File: config.mk
export PLATFORM = ihp-sg13g2
export DESIGN_NAME = plat_type_sched
export DESIGN_NICKNAME = d
export VERILOG_FILES = /design/src/rtl/plat_type_sched.sv
export SDC_FILE = /design/constraint.sdc
export NUM_CORES = 1
export LEC_CHECK = 0
export BUFFER_PORTS_ARGS = -buffer_cell sg13g2_buf_4
export CAP_MARGIN = 20
export CORE_UTILIZATION = 39
export DETAILED_ROUTE_END_ITERATION = 8
export PLACE_DENSITY = 0.64
export SYNTH_ARGS = -nofsm -noshare
export SYNTH_HDL_FRONTEND = slang
export SYNTH_SLANG_ARGS = --single-unit
File: constraint.sdc
create_clock -name Clk -period 1.2 [get_ports Clk]
set_input_delay 0.18 -clock Clk [delete_from_list [all_inputs] [get_ports Clk]]
set_output_delay 0.18 -clock Clk [all_outputs]
set_load 0.005 [all_outputs]
File: src/rtl/plat_type_sched.sv
// Respawn scheduler: picks the next platform slot round-robin, at most once per frame,
// and assigns it a platform type whose mix shifts away from Green as more platforms respawn.
module plat_type_sched #(
    parameter int          NUM_PLAT   = 4,
    parameter logic [15:0] LFSR_SEED  = 16'hACE1,
    parameter int          LEVEL_STEP = 16
) (
    input  logic                Clk,
    input  logic                Reset,
    input  logic                frame_tick,
    input  logic [NUM_PLAT-1:0] respawn_req,
    output logic [NUM_PLAT-1:0] grant,
    output logic                type_valid,
    output logic [2:0]          type_trigger,
    output logic [1:0]          level,
    output logic [1:0]          state_dbg
);

    localparam int IW = $clog2(NUM_PLAT);

    localparam logic [2:0] T_GREEN  = 3'b000;
    localparam logic [2:0] T_BROWN  = 3'b001;
    localparam logic [2:0] T_BLUE   = 3'b010;
    localparam logic [2:0] T_YELLOW = 3'b011;

    // Handshake: respawn_req is a level held by the slot; grant is a one-cycle strobe
    // and type_trigger carries the new type in that same cycle (type_valid=1).
    typedef enum logic [1:0] {
        IDLE  = 2'd0,
        PICK  = 2'd1,
        ISSUE = 2'd2
    } state_t;

    state_t        state_q, state_d;
    logic [15:0]   lfsr_q, lfsr_d;
    logic [IW-1:0] ptr_q, ptr_d;
    logic [IW-1:0] sel_q, sel_d;
    logic [2:0]    prev_type_q, prev_type_d;
    logic [2:0]    pick_type_q, pick_type_d;
    logic [7:0]    cnt_q, cnt_d;
    logic [1:0]    level_q, level_d;

    logic [IW-1:0] search_idx;
    logic          search_hit;
    logic [2:0]    raw_type;
    logic [2:0]    mapped_type;

    function automatic logic [IW-1:0] next_slot(input logic [IW-1:0] base, input int step);
        int s;
        s = (int'(base) + step) % NUM_PLAT;
        return IW'(s);
    endfunction

    function automatic logic [2:0] map_type(input logic [1:0] lvl, input logic [3:0] r);
        logic [2:0] t;
        t = T_GREEN;
        case (lvl)
            2'd0: t = T_GREEN;
            2'd1: t = (r >= 4'd12) ? T_BROWN : T_GREEN;
            2'd2: begin
                if (r < 4'd8)       t = T_GREEN;
                else if (r < 4'd12) t = T_BROWN;
                else if (r < 4'd14) t = T_BLUE;
                else                t = T_YELLOW;
            end
            default: begin
                if (r < 4'd4)       t = T_GREEN;
                else if (r < 4'd9)  t = T_BROWN;
                else if (r < 4'd13) t = T_BLUE;
                else                t = T_YELLOW;
            end
        endcase
        return t;
    endfunction

    // Circular search starting just past the last granted slot.
    always_comb begin
        search_idx = ptr_q;
        search_hit = 1'b0;
        for (int i = 1; i <= NUM_PLAT; i++) begin
            if (!search_hit && respawn_req[next_slot(ptr_q, i)]) begin
                search_hit = 1'b1;
                search_idx = next_slot(ptr_q, i);
            end
        end
    end

    // Two Browns in a row can leave the player without a landable platform.
    always_comb begin
        raw_type    = map_type(level_q, lfsr_q[3:0]);
        mapped_type = (raw_type == T_BROWN && prev_type_q == T_BROWN) ? T_GREEN : raw_type;
    end

    always_comb begin
        state_d     = state_q;
        ptr_d       = ptr_q;
        sel_d       = sel_q;
        prev_type_d = prev_type_q;
        pick_type_d = pick_type_q;
        cnt_d       = cnt_q;
        level_d     = level_q;
        lfsr_d      = {1'b0, lfsr_q[15:1]} ^ (lfsr_q[0] ? 16'hB400 : 16'h0000);

        case (state_q)
            IDLE: begin
                if (frame_tick && (|respawn_req)) state_d = PICK;
            end
            PICK: begin
                if (search_hit) begin
                    sel_d       = search_idx;
                    pick_type_d = mapped_type;
                    state_d     = ISSUE;
                end else begin
                    state_d = IDLE;
                end
            end
            ISSUE: begin
                ptr_d       = sel_q;
                prev_type_d = pick_type_q;
                state_d     = IDLE;
                if (cnt_q == 8'(LEVEL_STEP - 1)) begin
                    cnt_d = 8'd0;
                    if (level_q != 2'd3) level_d = level_q + 2'd1;
                end else begin
                    cnt_d = cnt_q + 8'd1;
                end
            end
            default: state_d = IDLE;
        endcase
    end

    always_ff @(posedge Clk) begin
        if (Reset) begin
            state_q     <= IDLE;
            lfsr_q      <= LFSR_SEED;
            ptr_q       <= IW'(NUM_PLAT - 1);
            sel_q       <= '0;
            prev_type_q <= T_GREEN;
            pick_type_q <= T_GREEN;
            cnt_q       <= 8'd0;
            level_q     <= 2'd0;
        end else begin
            state_q     <= state_d;
            lfsr_q      <= lfsr_d;
            ptr_q       <= ptr_d;
            sel_q       <= sel_d;
            prev_type_q <= prev_type_d;
            pick_type_q <= pick_type_d;
            cnt_q       <= cnt_d;
            level_q     <= level_d;
        end
    end

    // Outputs are masked while Reset is high so an ISSUE cut short by reset emits nothing.
    always_comb begin
        grant        = '0;
        type_valid   = 1'b0;
        type_trigger = prev_type_q;
        level        = level_q;
        if (Reset) begin
            type_trigger = T_GREEN;
            level        = 2'd0;
        end else if (state_q == ISSUE) begin
            grant[sel_q] = 1'b1;
            type_valid   = 1'b1;
            type_trigger = pick_type_q;
        end
    end

    assign state_dbg = state_q;

endmodule

File: ihp-sg13g2_excerpts/config.mk
# Excerpt of ihp-sg13g2/config.mk
# A value set with ?= is a default, which the design's own settings replace.
export DONT_USE_CELLS += \
sg13g2_lgcp_1 \
sg13g2_sighold \
sg13g2_slgcp_1 \
sg13g2_dfrbp_2
export CORE_MARGIN ?= 17.5
export PLACE_DENSITY ?= 0.65
export MIN_ROUTING_LAYER    ?= Metal2
export MAX_ROUTING_LAYER    ?= Metal5
File: ihp-sg13g2_excerpts/tech.lef
# Excerpt of ihp-sg13g2/lef/sg13g2_tech.lef
LAYER Metal2
  TYPE ROUTING ;
  DIRECTION VERTICAL ;
  PITCH 0.48 ;
  WIDTH 0.20 ;
END Metal2
LAYER Metal3
  TYPE ROUTING ;
  DIRECTION HORIZONTAL ;
  PITCH 0.42 ;
  WIDTH 0.20 ;
END Metal3
LAYER Metal4
  TYPE ROUTING ;
  DIRECTION VERTICAL ;
  PITCH 0.48 ;
  WIDTH 0.20 ;
END Metal4
LAYER Metal5
  TYPE ROUTING ;
  DIRECTION HORIZONTAL ;
  PITCH 0.42 ;
  WIDTH 0.20 ;
END Metal5
# Excerpt of ihp-sg13g2/lef/sg13g2_stdcell.lef
SITE CoreSite
  CLASS CORE ;
  SIZE 0.48 BY 3.78 ;
END CoreSite
File: ihp-sg13g2_excerpts/setRC.tcl
# Excerpt of ihp-sg13g2/setRC.tcl
# Resistance in kohm and capacitance in pF, per um of wire. Final timing uses extracted values instead.
set_layer_rc -layer Metal2 -resistance 2.53519E-03 -capacitance 1.69121E-04
set_layer_rc -layer Metal3 -resistance 1.54329E-03 -capacitance 1.82832E-04
set_layer_rc -layer Metal4 -resistance 6.31424E-04 -capacitance 1.66454E-04
set_layer_rc -layer Metal5 -resistance 6.84051E-04 -capacitance 8.57431E-05
set_wire_rc -signal -resistance 2.07259E-03 -capacitance 1.73072E-04
set_wire_rc -clock -resistance 2.48603E-03 -capacitance 1.44812E-04
File: ihp-sg13g2_excerpts/cells.lib
/* Parts of the Liberty data used for synthesis and timing (excerpt, values as in the source). It
   holds, for a selection of cell families, the type with the most instances after synthesis of the
   first run. It also covers part of the worst setup path after synthesis of the first run. Some of
   that path's arcs have their delay table, with only the index points near the path's slews and
   loads. Where several tables fit an arc's edges, the slowest sets its delay; tables that set no
   delay on this path are left out. Everything else is left out. */
/* ihp-sg13g2/lib/sg13g2_stdcell_typ_1p20V_25C.lib */
library (sg13g2_stdcell_typ_1p20V_25C) {
  delay_model : table_lookup;
  capacitive_load_unit (1,pf);
  leakage_power_unit : "1pW";
  time_unit : "1ns";
  voltage_unit : "1V";
  input_threshold_pct_fall : 50;
  input_threshold_pct_rise : 50;
  nom_temperature : 25;
  nom_voltage : 1.2;
  output_threshold_pct_fall : 50;
  output_threshold_pct_rise : 50;
  slew_lower_threshold_pct_fall : 20;
  slew_lower_threshold_pct_rise : 20;
  slew_upper_threshold_pct_fall : 80;
  slew_upper_threshold_pct_rise : 80;
  operating_conditions (sg13g2_stdcell_typ_1p20V_25C) {
    process : 1;
    temperature : 25;
    voltage : 1.2;
  }
  lu_table_template (TIMING_DELAY_7x7ds1) {
    variable_1 : input_net_transition;
    variable_2 : total_output_net_capacitance;
  }
  cell (sg13g2_a21oi_1) {
    area : 9.072;
    cell_leakage_power : 114.477;
    pin (Y) {
      direction : "output";
      function : "!((A1*A2)+B1)";
    }
    pin (A1) {
      direction : "input";
      capacitance : 0.00301392;
    }
    pin (A2) {
      direction : "input";
      capacitance : 0.00304949;
    }
    pin (B1) {
      direction : "input";
      capacitance : 0.00287829;
    }
  }
  cell (sg13g2_buf_4) {
    area : 14.5152;
    pin (X) {
      direction : "output";
      function : "A";
      timing () {
        related_pin : "A";
        timing_sense : positive_unate;
        timing_type : combinational;
        cell_fall (TIMING_DELAY_7x7ds1) {
          index_1 ("0.0186, 0.0966");
          index_2 ("0.001, 0.0936, 0.156");
          values ( \
            "0.0624446, 0.126646, 0.162059", \
            "0.0998451, 0.165055, 0.200625" \
          );
        }
      }
    }
    pin (A) {
      direction : "input";
      capacitance : 0.00370215;
    }
  }
  cell (sg13g2_dfrbpq_1) {
    area : 48.9888;
    cell_leakage_power : 510.516;
    pin (Q) {
      direction : "output";
      function : "IQ";
    }
    pin (CLK) {
      direction : "input";
      capacitance : 0.00276968;
    }
    pin (D) {
      direction : "input";
      capacitance : 0.00141962;
    }
    pin (RESET_B) {
      direction : "input";
      capacitance : 0.00508666;
    }
    ff (IQ,IQN) {
      clear : "RESET_B'";
      clocked_on : "CLK";
      next_state : "D";
    }
  }
  cell (sg13g2_mux2_1) {
    area : 18.144;
    pin (X) {
      direction : "output";
      function : "(!S*A0)+(S*A1)";
      timing () {
        related_pin : "S";
        timing_sense : negative_unate;
        timing_type : combinational;
        when : "(A0 * !A1)";
        cell_fall (TIMING_DELAY_7x7ds1) {
          index_1 ("0.0186, 0.0966, 0.174, 0.3294");
          index_2 ("0.001, 0.0234, 0.039");
          values ( \
            "0.138607, 0.204684, 0.240811", \
            "0.171992, 0.237997, 0.274246", \
            "0.193266, 0.259153, 0.295551", \
            "0.223782, 0.289763, 0.326061" \
          );
        }
      }
    }
    pin (A0) {
      direction : "input";
      capacitance : 0.00278055;
    }
    pin (A1) {
      direction : "input";
      capacitance : 0.00288461;
    }
    pin (S) {
      direction : "input";
      capacitance : 0.00505031;
    }
  }
  cell (sg13g2_nand2_1) {
    area : 7.2576;
    cell_leakage_power : 81.2456;
    pin (Y) {
      direction : "output";
      function : "!(A*B)";
    }
    pin (A) {
      direction : "input";
      capacitance : 0.00288593;
    }
    pin (B) {
      direction : "input";
      capacitance : 0.00297812;
    }
  }
  cell (sg13g2_nand3b_1) {
    area : 12.7008;
    pin (Y) {
      direction : "output";
      function : "!(!A_N*B*C)";
      timing () {
        related_pin : "A_N";
        timing_sense : positive_unate;
        timing_type : combinational;
        cell_fall (TIMING_DELAY_7x7ds1) {
          index_1 ("0.0186, 0.0966, 0.174");
          index_2 ("0.001, 0.0234, 0.039");
          values ( \
            "0.0761481, 0.214057, 0.307378", \
            "0.107709, 0.245637, 0.339225", \
            "0.127132, 0.265134, 0.35891" \
          );
        }
      }
    }
    pin (A_N) {
      direction : "input";
      capacitance : 0.00222256;
    }
    pin (B) {
      direction : "input";
      capacitance : 0.00297309;
    }
    pin (C) {
      direction : "input";
      capacitance : 0.00298984;
    }
  }
  cell (sg13g2_nor2b_1) {
    area : 9.072;
    cell_leakage_power : 130.258;
    pin (Y) {
      direction : "output";
      function : "!(A+!B_N)";
    }
    pin (A) {
      direction : "input";
      capacitance : 0.00292348;
    }
    pin (B_N) {
      direction : "input";
      capacitance : 0.00226593;
    }
  }
  cell (sg13g2_nor4_2) {
    area : 21.7728;
    pin (Y) {
      direction : "output";
      function : "!(A+B+C+D)";
      timing () {
        related_pin : "C";
        timing_sense : negative_unate;
        timing_type : combinational;
        cell_rise (TIMING_DELAY_7x7ds1) {
          index_1 ("0.0186, 0.0966");
          index_2 ("0.001, 0.0468");
          values ( \
            "0.0914896, 0.366506", \
            "0.115165, 0.392629" \
          );
        }
      }
    }
    pin (A) {
      direction : "input";
      capacitance : 0.00575888;
    }
    pin (B) {
      direction : "input";
      capacitance : 0.00571716;
    }
    pin (C) {
      direction : "input";
      capacitance : 0.00567206;
    }
    pin (D) {
      direction : "input";
      capacitance : 0.00553397;
    }
  }
  cell (sg13g2_or2_1) {
    area : 9.072;
    cell_leakage_power : 114.895;
    pin (X) {
      direction : "output";
      function : "(A+B)";
    }
    pin (A) {
      direction : "input";
      capacitance : 0.00246875;
    }
    pin (B) {
      direction : "input";
      capacitance : 0.00229712;
    }
  }
}
# [After elaboration in Yosys (flattened, before gate mapping)]
# Cells that the tools add are included.
[classes] n_eq_ne=9 add_sub_neg=6 bitwise_logic=1 mux=39 n_lt_le_gt_ge=13 n_reduce_logical=14
[op_table] op="$mux W2" n=11
[op_table] op="$lt A4 B4 Y1 const B" n=5
[op_table] op="$mux W16" n=1
[op_table] op="$xor A15 B16 Y16" n=1
[op_table] op="$lt A2 B3 Y1 const B" n=5
[op_table] op="$mux W1" n=14
[op_table] op="$mux W3" n=3
[op_table] op="$add A8 B1 Y8 const B" n=1
[op_table] op="$bmux W1 S2" n=4
[op_table] op="$eq A8 B4 Y1 const B" n=1
[op_table] op="$mux W4" n=2
[op_table] op="$mux W8" n=1
[op_table] op="$add A2 B1 Y2 const B" n=3
[op_table] op="$eq A3 B1 Y1 const B" n=2
[op_table] op="$logic_and A1 B1 Y1" n=6
[op_table] op="$pmux W2 S3" n=1
[op_table] op="$add A2 B2 Y2 const B" n=2
[op_table] op="$eq A2 B1 Y1 const B" n=2
[op_table] op="$eq A2 B2 Y1 const B" n=2
[op_table] op="$ge A4 B4 Y1 const B" n=1
[op_table] op="$logic_not A2 Y1" n=2
[op_table] op="$lt A4 B3 Y1 const B" n=1
[op_table] op="$ne A2 B2 Y1 const B" n=2
[op_table] op="$pmux W2 S2" n=1
[op_table] op="6 further kinds" n=8
[totals] ff_bits=38 elab_cells=90 in_bits=7

# [Logic depth before layout (Yosys ltp)]
# Gate-level depths: netlist of the first run.
[logic_depth] ltp_word=15 ltp_mapped=5

# [Worst setup path before layout of the first run]
# No wires, ideal clock.
[synth_path] path_kind="register to register" startpoint="register state_q[0], in the netlist state_dbg[0]" endpoint="register level_q[0]" setup_slack_ns=0.274 stages_incl_launch_ff=6 setup_time_ns=0.117 arrival_ns=0.809 path_buffers=1 t_required_ns=1.083 path_cell_list="dfrbpq_1 -> nand3b_1 -> buf_4 -> nor4_2 -> mux2_1 -> and2_1"
[synth_between] elab_chain_cells=2
[synth_rtl] element="start, declared" line="34" text="state_t state_q, state_d;"
[synth_rtl] element="start signal, assigned" line="143" text="state_q <= state_d;"
[synth_rtl] element="$eq A2 B2 Y1" line="104" text="case (state_q)"
[synth_rtl] element="$reduce_and A3 Y1 (no line)"
[synth_rtl] element="end signal, assigned" line="150" text="level_q <= level_d;"
[synth_rtl] element="end, declared" line="41" text="logic [1:0] level_q, level_d;"
# No other way between the ends.
# A chain may end at the register's enable or synchronous reset.

# [Final worst setup path of the first run]
[layout_path] startpoint="register state_q[0], in the netlist state_dbg[0]" endpoint="output grant[0]"
[layout_between] elab_chain_cells=3
[layout_rtl] element="$eq A2 B2 Y1" line="163" text="end else if (state_q == ISSUE) begin"
[layout_rtl] element="$mux W4" line="163"
[layout_rtl] element="$mux W4" line="160" text="if (Reset) begin"
[layout_rtl] element="end, declared" line="12" text="output logic [NUM_PLAT-1:0] grant,"
# No other way between the ends.

# [Cells and area after synthesis of the first run, for the excerpt's cell types]
[synth_cell_usage] lib_cell="dfrbpq_1" n=37 area_um2=1812.6
[synth_cell_usage] lib_cell="nand2_1" n=18 area_um2=130.6
[synth_cell_usage] lib_cell="nor2b_1" n=14 area_um2=127.0
[synth_cell_usage] lib_cell="a21oi_1" n=9 area_um2=81.6
[synth_cell_usage] lib_cell="or2_1" n=9 area_um2=81.6
[synth_cell_usage] lib_cell="nand3b_1" n=3 area_um2=38.1
[synth_cell_usage] lib_cell="nor4_2" n=2 area_um2=43.5
[synth_cell_usage] lib_cell="mux2_1" n=2 area_um2=36.3
[synth_cell_usage] lib_cell="buf_4" n=1 area_um2=14.5
[synth_cell_usage] lib_cell="types not in the excerpt (20)" n=73 area_um2=705.8
[synth_cell_usage] lib_cell="total" n=168 area_um2=3071.8

# [Slew, load and delay along the worst setup path after synthesis of the first run]
# No wires, ideal clock.
[synth_launch] path_kind="register to register" launch_clock_arrival_ns=0.0000
[synth_arcs] lib_cell="dfrbpq_1" arc="CLK -> Q" edge_in_out="rise -> fall" input_transition_ns=0.0000 fanout=7 load_pF=0.0230 arc_delay_ns=0.1991 out_arrival_ns=0.1991
[synth_arcs] lib_cell="nand3b_1" arc="A_N -> Y" edge_in_out="fall -> fall" input_transition_ns=0.0775 fanout=1 load_pF=0.0036 arc_delay_ns=0.1157 out_arrival_ns=0.3148
[synth_arcs] lib_cell="buf_4" arc="A -> X" edge_in_out="fall -> fall" input_transition_ns=0.0617 fanout=6 load_pF=0.0248 arc_delay_ns=0.0997 out_arrival_ns=0.4145
[synth_arcs] lib_cell="nor4_2" arc="C -> Y" edge_in_out="fall -> rise" input_transition_ns=0.0350 fanout=2 load_pF=0.0080 arc_delay_ns=0.1382 out_arrival_ns=0.5528
[synth_arcs] lib_cell="mux2_1" arc="S -> X" edge_in_out="rise -> fall" input_transition_ns=0.1323 fanout=1 load_pF=0.0025 arc_delay_ns=0.1862 out_arrival_ns=0.7390
[synth_arcs] lib_cell="and2_1" arc="B -> X" edge_in_out="fall -> fall" input_transition_ns=0.0347 fanout=1 load_pF=0.0014 arc_delay_ns=0.0699 out_arrival_ns=0.8089
[synth_capture] arrival_ns=0.8089 t_required_ns=1.0830 setup_slack_ns=0.2741

==> metrics, run 1 <==
Worst-path clk slew 0.04 ns; row cnt 23; commonest non-fill, non-tap cell in the layout tiehi; Via density 5.02; hold-fix buffers at CTS 0; Critical-path top delay cell dfrbpq_2; vias in the first global route 1249; via count 1210; Hold Path Class input pin to register; pin slew with the least headroom to its limit 0.248 ns; Starting Density 0.400; number of diodes 0; Seq/Total Area, Yosys 0.590; Setup TNS 0 ns; max-fanout violation count 0; worst path cell trace nand2b_2, buf_2, nor4_1, buf_4; RSZ-0062 raised after global routing true; area grow syn2layout 23.9%; Synth Instances 168; tap cells 0; CTS tree built; Synth area leaders dfrbpq_1 (59%), nand2_1 (4.3%), nor2b_1 (4.1%); CP peak stage delay 0.22 ns; final setup fails 0; total track usage 0.0430; height of the die 124 µm; register bit count reported by yosys 37; Mapped Avg Cell Area 18.3 µm²; Skew-Pair Late Insertion Delay 0.23 ns; Design Power 2380 µW; drt pass-1 iters 4; grt total ovfl 0; CTS HTree Levels 3; clk_skew 0.00506 ns; Die W 124 µm; Synth cell types 29; commonest non-fill, non-tap cells in the layout tiehi (37), dfrbpq_1 (35), buf_4 (27); antenna violations before repair 0; CP Class register to output pin; r2r setup slk 0.19 ns; WP data required 1.02 ns; pwr/cell area 627 mW/mm²; Util after Layout 0.496; Final Cycle Share 0.932; DP HPWL 3.39 mm; Final Wtd Congestion 0.478; mapped cell area 0.00307 mm²; first-pass GRT wire length 7.20 mm; top achievable clock speed 0.894 GHz; Crit. End Element output pin; Crit path max-delay family simple AND/OR/NAND/NOR gates; final hold viol count 0; I/O pins 19; run status finished, final reports clean; synth warn 1; static leakage 0.259 µW; top cell type's share of synthesized area 0.590; Worst Path Arrival 0.94 ns; PortBufs 18; Top FF cell, synth dfrbpq_1; Nets 247; Routed WL 4.44 mm; cell taking the most area after synthesis dfrbpq_1; average wire per standard cell 18.4 µm; Die ar. 0.0153 mm²; crit path buf inv count 2; proportion of layout cells with a drive suffix above 1 0.149; CP max FO 7; Worst VDD drop 3.39 mV; area of the core 0.00768 mm²; clock tree buffer depth 2; Slew Limit Headroom 0.901; startpoint types register; MaxCap Viol Count 0; Post-DRT Antenna Nets 0; DRC 0; TritonCTS buffer count 9; post-route minimum period 1.12 ns; Slew Limit Fails 0; CTS Sinks 37; largest net degree at the start of global routing 9; DR iter-0 viols 73; Root Driver buf_4
## Yosys cell counts (2+ instances only)
cell	number
nor3_1	2
o21ai_1	5
mux2_1	2
and2_1	3
nand3b_1	3
inv_1	6
nand2_1	18
xnor2_1	8
and3_1	2
nand2b_1	8
a221oi_1	2
nor4_1	5
nor2b_1	14
dfrbpq_1	37
or3_1	2
nor4_2	2
or2_1	9
nor2_1	14
nand3_1	6
buf_1	3
a21oi_1	9
## area by class of cell
cell class | count | area, µm²
Clock buffer | 9 | 131
Sequential cell | 37 | 1820
Timing Repair Buffer | 30 | 350
Multi-Input combinational cell | 119 | 1190
Tie cell | 37 | 269
Inverter | 6 | 32.7
Fill cell | 450 | 3870
Clock inverter | 3 | 16.3
## logic make-up after synthesis
| group | after synthesis | share of synthesized area |
|---|---|---|
| AOI/OAI and AO/OA | 17 | 0.0549 |
| xor gates and xnor gates | 9 | 0.0425 |
| buffers and inverters | 11 | 0.0254 |
| DFF | 37 | 0.590 |
| muxes | 2 | 0.0118 |
| other | 1 | 0.00236 |
| and+or+nand+nor | 91 | 0.273 |
## worst reg2reg max path, stage delays in order, from the launching register on
cell,delay [ns]
dfrbpq_2,0.22
nand3b_1,0.20
buf_1,0.15
nor3_1,0.13
nand3_1,0.11
a21oi_1,0.07
## metal layers
layer | share of wire | routed length, µm | GRT usage
Metal2 | 0.57 | 2520 | 0.111
Metal5 | 0 | 0 | 0
Metal4 | 0.012 | 53 | 0
Metal3 | 0.42 | 1870 | 0.0670
## flip-flops by register name, indices dropped and copies added, names as in the netlist
signal and flops:
lfsr_q 16, cnt_q 8, prev_type_q 3, level_q 2
pick_type_q 2, ptr_q 2, sel_q 2, state_dbg 2
## where the power goes
| part | switching [µW] | internal, µW | total (µW) |
|---|---|---|---|
| Combinational | 56.3 | 53.3 | 110 |
| Clock | 282 | 282 | 564 |
| Sequential | 18.7 | 1690 | 1710 |
| Total | 357 | 2030 | 2380 |
## metrics by stage
stage	hold WS, ns	cells	cell area [µm²]	setup slack, ns
2_1_floorplan	0.246	204	3330	0.274
3_3_place_gp	0.249	226	3610	0.215
3_5_place_dp	0.251	226	3610	0.176
4_1_cts	0.134	240	3780	0.000546
5_1_grt	0.128	241	3800	-0.00385
6_report	0.141	241	3800	0.0817
## path summary, 6_finish.rpt
kind / start / endpoint / cells past startpoint
setup / recovery: state_dbg[0] / grant[0] / 4
hold / removal: frame_tick / state_dbg[0] / 3
setup reg to reg: state_dbg[0] / cnt_q[4] / 5
hold reg to reg: lfsr_q[5] / lfsr_q[4] / 1
## repair_timing
item / CTS / global route
gates resized for setup: 1 / 5
setup buffers: 2 / 1
endpoints found under the hold margin: 0 / 0
endpoints found under the setup margin: 4 / 7
(Power assumes the default switching activity.)
==> run 2, diff against run 1 <==
Settings changed: CAP_MARGIN 20 to 10, CTS_BUF_LIST from default to sg13g2_buf_4.
Clock period 1.2 ns to 1.4 ns, I/O delays scaled along.
==> run 2 against run 1 <==
- worst setup slack improved by 0.047 ns
- register-to-register slack better by 0.08 ns
- core utilization shrank 0.69 points
- largest power group unchanged
- total power is 14% lower
- highest routed layer unchanged
- design area is 1.4% lower
- via count is 0.83% lower
- worst hold slack improved by 0.0083 ns
- largest cell class unchanged
==> metrics, run 2 (same netlist as run 1, synthesis figures left out) <==
Final Wtd Congestion 0.482 (+0.92%); drt pass-1 iters 4 (unchanged); pwr/cell area 544 mW/mm² (-13%); Biggest register lfsr_q; DP HPWL 3.34 mm (-1.3%); Via density 5.08 (+1.3%); Die W 124 µm (unchanged); Seq. cell area 0.00181 mm² (-0.20%); RSZ-0062 raised after global routing false; max-fanout violation count 0 (unchanged); number of diodes 0 (unchanged); Setup TNS 0 ns (unchanged); Metal2 track demand over resource 0.111 (+0.000308); Slew Limit Fails 0 (unchanged); GR peak layer Metal2; height of the die 124 µm (unchanged); proportion of layout cells with a drive suffix above 1 0.131 (-0.0180); via count 1200 (-0.83%); MaxCap Viol Count 0 (unchanged); largest net degree at the start of global routing 9 (unchanged); Starting Density 0.400 (unchanged); DRC 0 (unchanged); CP Class register to output pin; Worst VDD drop 2.71 mV (-20%); Slew Limit Headroom 0.887 (-0.0141); row cnt 23 (unchanged); dpl ws 0.295 ns (+0.119 ns); first-pass GRT wire length 7.26 mm (+0.79%); antenna violations before repair 0 (unchanged); total track usage 0.0434 (+0.000395); CP max FO 7 (unchanged); CTS HTree Levels 3 (unchanged); Crit. End Element output pin; Metal4 Usage GRT 0 (unchanged); Die ar. 0.0153 mm² (unchanged); Final Cycle Share 0.908; static leakage 0.259 µW (about the same); Skew-Pair Late Insertion Delay 0.23 ns (about the same); max reg flops 16 (unchanged); grt total ovfl 0 (unchanged); I/O pins 19 (unchanged); area of the multi-input gates 0.00118 mm² (-0.91%); startpoint types register; Util after Layout 0.489 (-0.00685); fill count 459 (+2.0%); Critical-path top delay cell dfrbpq_1; CTS Sinks 37 (unchanged); Post-DRT Antenna Nets 0 (unchanged); Nets 242 (-2.0%); average wire per standard cell 18.3 µm (-0.41%); Regs by FF count lfsr_q x16, cnt_q x8, prev_type_q x3; vias in the first global route 1244 (-0.40%); WP data required 1.19 ns (+0.17 ns); top achievable clock speed 0.787 GHz; hold-fix buffers at CTS 0 (unchanged); area grow syn2layout 22.2%; clock tree buffer depth 2 (unchanged); run status finished, final reports clean; tap cells 0 (unchanged); Routed WL 4.33 mm (-2.5%); clk_skew 0.00451 ns (-0.000550 ns); final setup fails 0 (unchanged); pin slew with the least headroom to its limit 0.283 ns (+0.0353 ns); final worst slack 0.129 ns (+0.0471 ns); Hold Path Class input pin to register; Root Driver buf_4; Setup Fix Bufs, Post-CTS 0 (-2); final hold viol count 0 (unchanged); worst path cell trace nand2b_2, nor2_1, and3_1, buf_4; commonest non-fill, non-tap cells in the layout dfrbpq_1 (37), tiehi (37), buf_4 (27); Worst Path Arrival 1.06 ns (+0.12 ns); DR iter-0 viols 43 (-41%); Worst-path clk slew 0.04 ns (about the same); area of the core 0.00768 mm² (unchanged); PortBufs 18 (unchanged); Metal3 usage 0.0682 (+0.00114); post-route minimum period 1.27 ns; CTS tree built; TritonCTS buffer count 9 (unchanged); CP peak stage delay 0.24 ns (+0.02 ns)
[run 2: changes by cell type in the layout (fill, tap and decap cells not counted), sizes merged]
cell | previous run | this run
buf | 39 | 34
[run 2: power breakdown]
group	internal, µW	switching (µW)
Clock	242	243
Combinational	44.1	46.9
Sequential	1450	16.4
Total	1730	306
[run 2: final timing paths]
kind | from | endpoint | slack, ns | depth (start not counted)
max | state_dbg[0] | grant[3] | 0.13 | 4
min | frame_tick | state_dbg[0] | 0.15 | 3
max reg2reg | state_dbg[0] | level_q[0] | 0.27 | 4
min reg2reg | lfsr_q[9] | lfsr_q[8] | 0.26 | 1
[run 2: layer usage]
metal	vias to the layer above	share of wire	wire [µm]
Metal5	-	0	0
Metal4	0	0.0025	11
Metal3	4	0.44	1910
Metal2	506	0.56	2410
Metal1	690	-	-
[run 2: through the flow]
step,hold slack [ns],power [µW],instances,cell area [µm²]
global route,0.131,2120,236,3750
global placement,0.249,1570,224,3600
finish,0.150,2040,236,3750
detailed placement,0.254,1570,224,3600
CTS,0.137,2060,236,3750
floorplan,0.246,1540,204,3330
[run 2: area by class of cell]
type | instances | area share
Clock buffer | 9 | 0.0348
Clock inverter | 3 | 0.00435
Inverter | 6 | 0.00870
Multi-Input combinational cell | 119 | 0.314
Sequential cell | 37 | 0.483
Tie cell | 37 | 0.0716
Timing Repair Buffer | 25 | 0.0832
[run 2: critical path: cells and delay by family (launching register included)]
family,cells,cell delay (ns)
flops,1,0.24
buf+inv,1,0.09
simple gates,3,0.49
[run 2: repair_timing]
action	CTS	global route
endpoints found under the hold margin	0	0
endpoints found under the setup margin	0	3
gates resized for setup	0	1
==> run 3, diff against run 2 <==
Settings changed: CORE_UTILIZATION 39 to 28, PLACE_DENSITY 0.64 to 0.51.
==> run 3 against run 2 <==
- cell count stayed put
- global-route usage is 0.99 points lower
- clock skew is 0.0019 ns lower
- die area is 28% higher
- largest power group unchanged
- clock-buffer cell count stayed put
- combinational power is 0.5% higher
==> metrics, run 3 (same netlist as run 1, synthesis figures left out) <==
RSZ-0062 raised after global routing false; average wire per standard cell 18.8 µm (+2.4%); max reg flops 16 (unchanged); row cnt 27 (+17%); dpl ws 0.297 ns (+0.00236 ns); pwr/cell area 541 mW/mm² (-0.58%); CTS Sinks 37 (unchanged); post-route minimum period 1.27 ns (-0.00580 ns); run status finished, final reports clean; Post-DRT Antenna Nets 0 (unchanged); CTS tree built; Routed WL 4.44 mm (+2.4%); WP data required 1.19 ns (about the same); clock tree buffer depth 2 (unchanged); post-route cell area 0.00375 mm² (about the same); Critical-path top delay cell dfrbpq_1; Crit path max-delay family simple AND/OR/NAND/NOR gates; Setup TNS 0 ns (unchanged); Die ar. 0.0195 mm² (+28%); CP Class register to output pin; I/O pins 19 (unchanged); CP max FO 7 (unchanged); max-fanout violation count 0 (unchanged); Skew-Pair Late Insertion Delay 0.22 ns (about the same); pin slew with the least headroom to its limit 0.292 ns (+0.00880 ns); Via density 4.95 (-2.7%); DRC 0 (unchanged); Final Cycle Share 0.904 (-0.00414); crit path buf inv count 1 (unchanged); Util after Layout 0.353 (-0.136); area of the core 0.0106 mm² (+38%); cell area after placement 0.00361 mm² (+0.20%); Slew Limit Headroom 0.884 (-0.00351); Crit. End Element output pin; hold-fix buffers at CTS 0 (unchanged); CTS HTree Levels 3 (unchanged); Slew Limit Fails 0 (unchanged); largest net degree at the start of global routing 9 (unchanged); drt pass-1 iters 4 (unchanged); final hold viol count 0 (unchanged); Worst VDD drop 4.14 mV (+53%); DR iter-0 viols 35 (-19%); commonest non-fill, non-tap cells in the layout dfrbpq_1 (37), tiehi (37), buf_4 (28); number of diodes 0 (unchanged); Hold Path Class input pin to register; clk_skew 0.00258 ns (-0.00193 ns); tap cells 0 (unchanged); final worst slack 0.135 ns (+0.00580 ns); TritonCTS buffer count 9 (unchanged); CP peak stage delay 0.23 ns (about the same); Biggest register lfsr_q; Die W 140 µm (+13%); final setup fails 0 (unchanged); WHS 0.146 ns (-0.00394 ns); most used cell, CP nor2_1; Setup Fix Bufs, Post-CTS 0 (unchanged); startpoint types register; static leakage 0.440 µW (+70%); via count 1168 (-2.7%); DP HPWL 3.45 mm (+3.2%); Starting Density 0.289 (-0.111); worst path cell trace nand2b_1, nor2_1, nand2_1, nor2_1, buf_4; antenna violations before repair 0 (unchanged); Worst Path Arrival 1.06 ns (about the same); post_cts resized 0 (unchanged); Regs by FF count lfsr_q x16, cnt_q x8, prev_type_q x3; proportion of layout cells with a drive suffix above 1 0.131 (unchanged); MaxCap Viol Count 0 (unchanged); vias in the first global route 1122 (-9.8%); height of the die 140 µm (+13%); first-pass GRT wire length 6.89 mm (-5.1%); area grow syn2layout 22.2% (about the same); total track usage 0.0335 (-0.00992); Worst-path clk slew 0.04 ns (about the same); top achievable clock speed 0.790 GHz (+0.46%); grt total ovfl 0 (unchanged); Root Driver buf_4; Final Wtd Congestion 0.438 (-9.1%); PortBufs 18 (unchanged); Nets 242 (unchanged)
run 3: routing by layer:
layer   wire [µm]  global-route usage  vias up
Metal1          -                   -      691
Metal2       2540              0.0819      472
Metal5          0                   0        -
Metal3       1870              0.0551        5
Metal4         19                   0        0
run 3: metrics by stage:
step	total power, µW	std cells
after floorplan	1540	204
after global routing	2110	236
after CTS	2060	236
after global placement	1570	224
after detailed placement	1570	224
final	2030	236
run 3: final timing paths:
kind	start	to	slack, ns	depth (start not counted)
setup / recovery	state_dbg[0]	grant[2]	0.13	5
hold / removal	Reset	cnt_q[5]	0.15	2
setup reg to reg	state_dbg[1]	level_q[0]	0.26	4
hold reg to reg	lfsr_q[4]	lfsr_q[3]	0.26	1
run 3: where the power goes:
group,switching [µW],internal [µW]
clock,232,242
combinational,47.1,44.4
sequential,15.8,1450
run 3: area by class of cell:
type	instances	area, µm²
tie	37	269
clock buffer	9	131
fill	708	6880
multi-input combinational	119	1170
timing repair buffer	25	319
clock inverter	3	16.3
inverter	6	32.7
sequential	37	1810
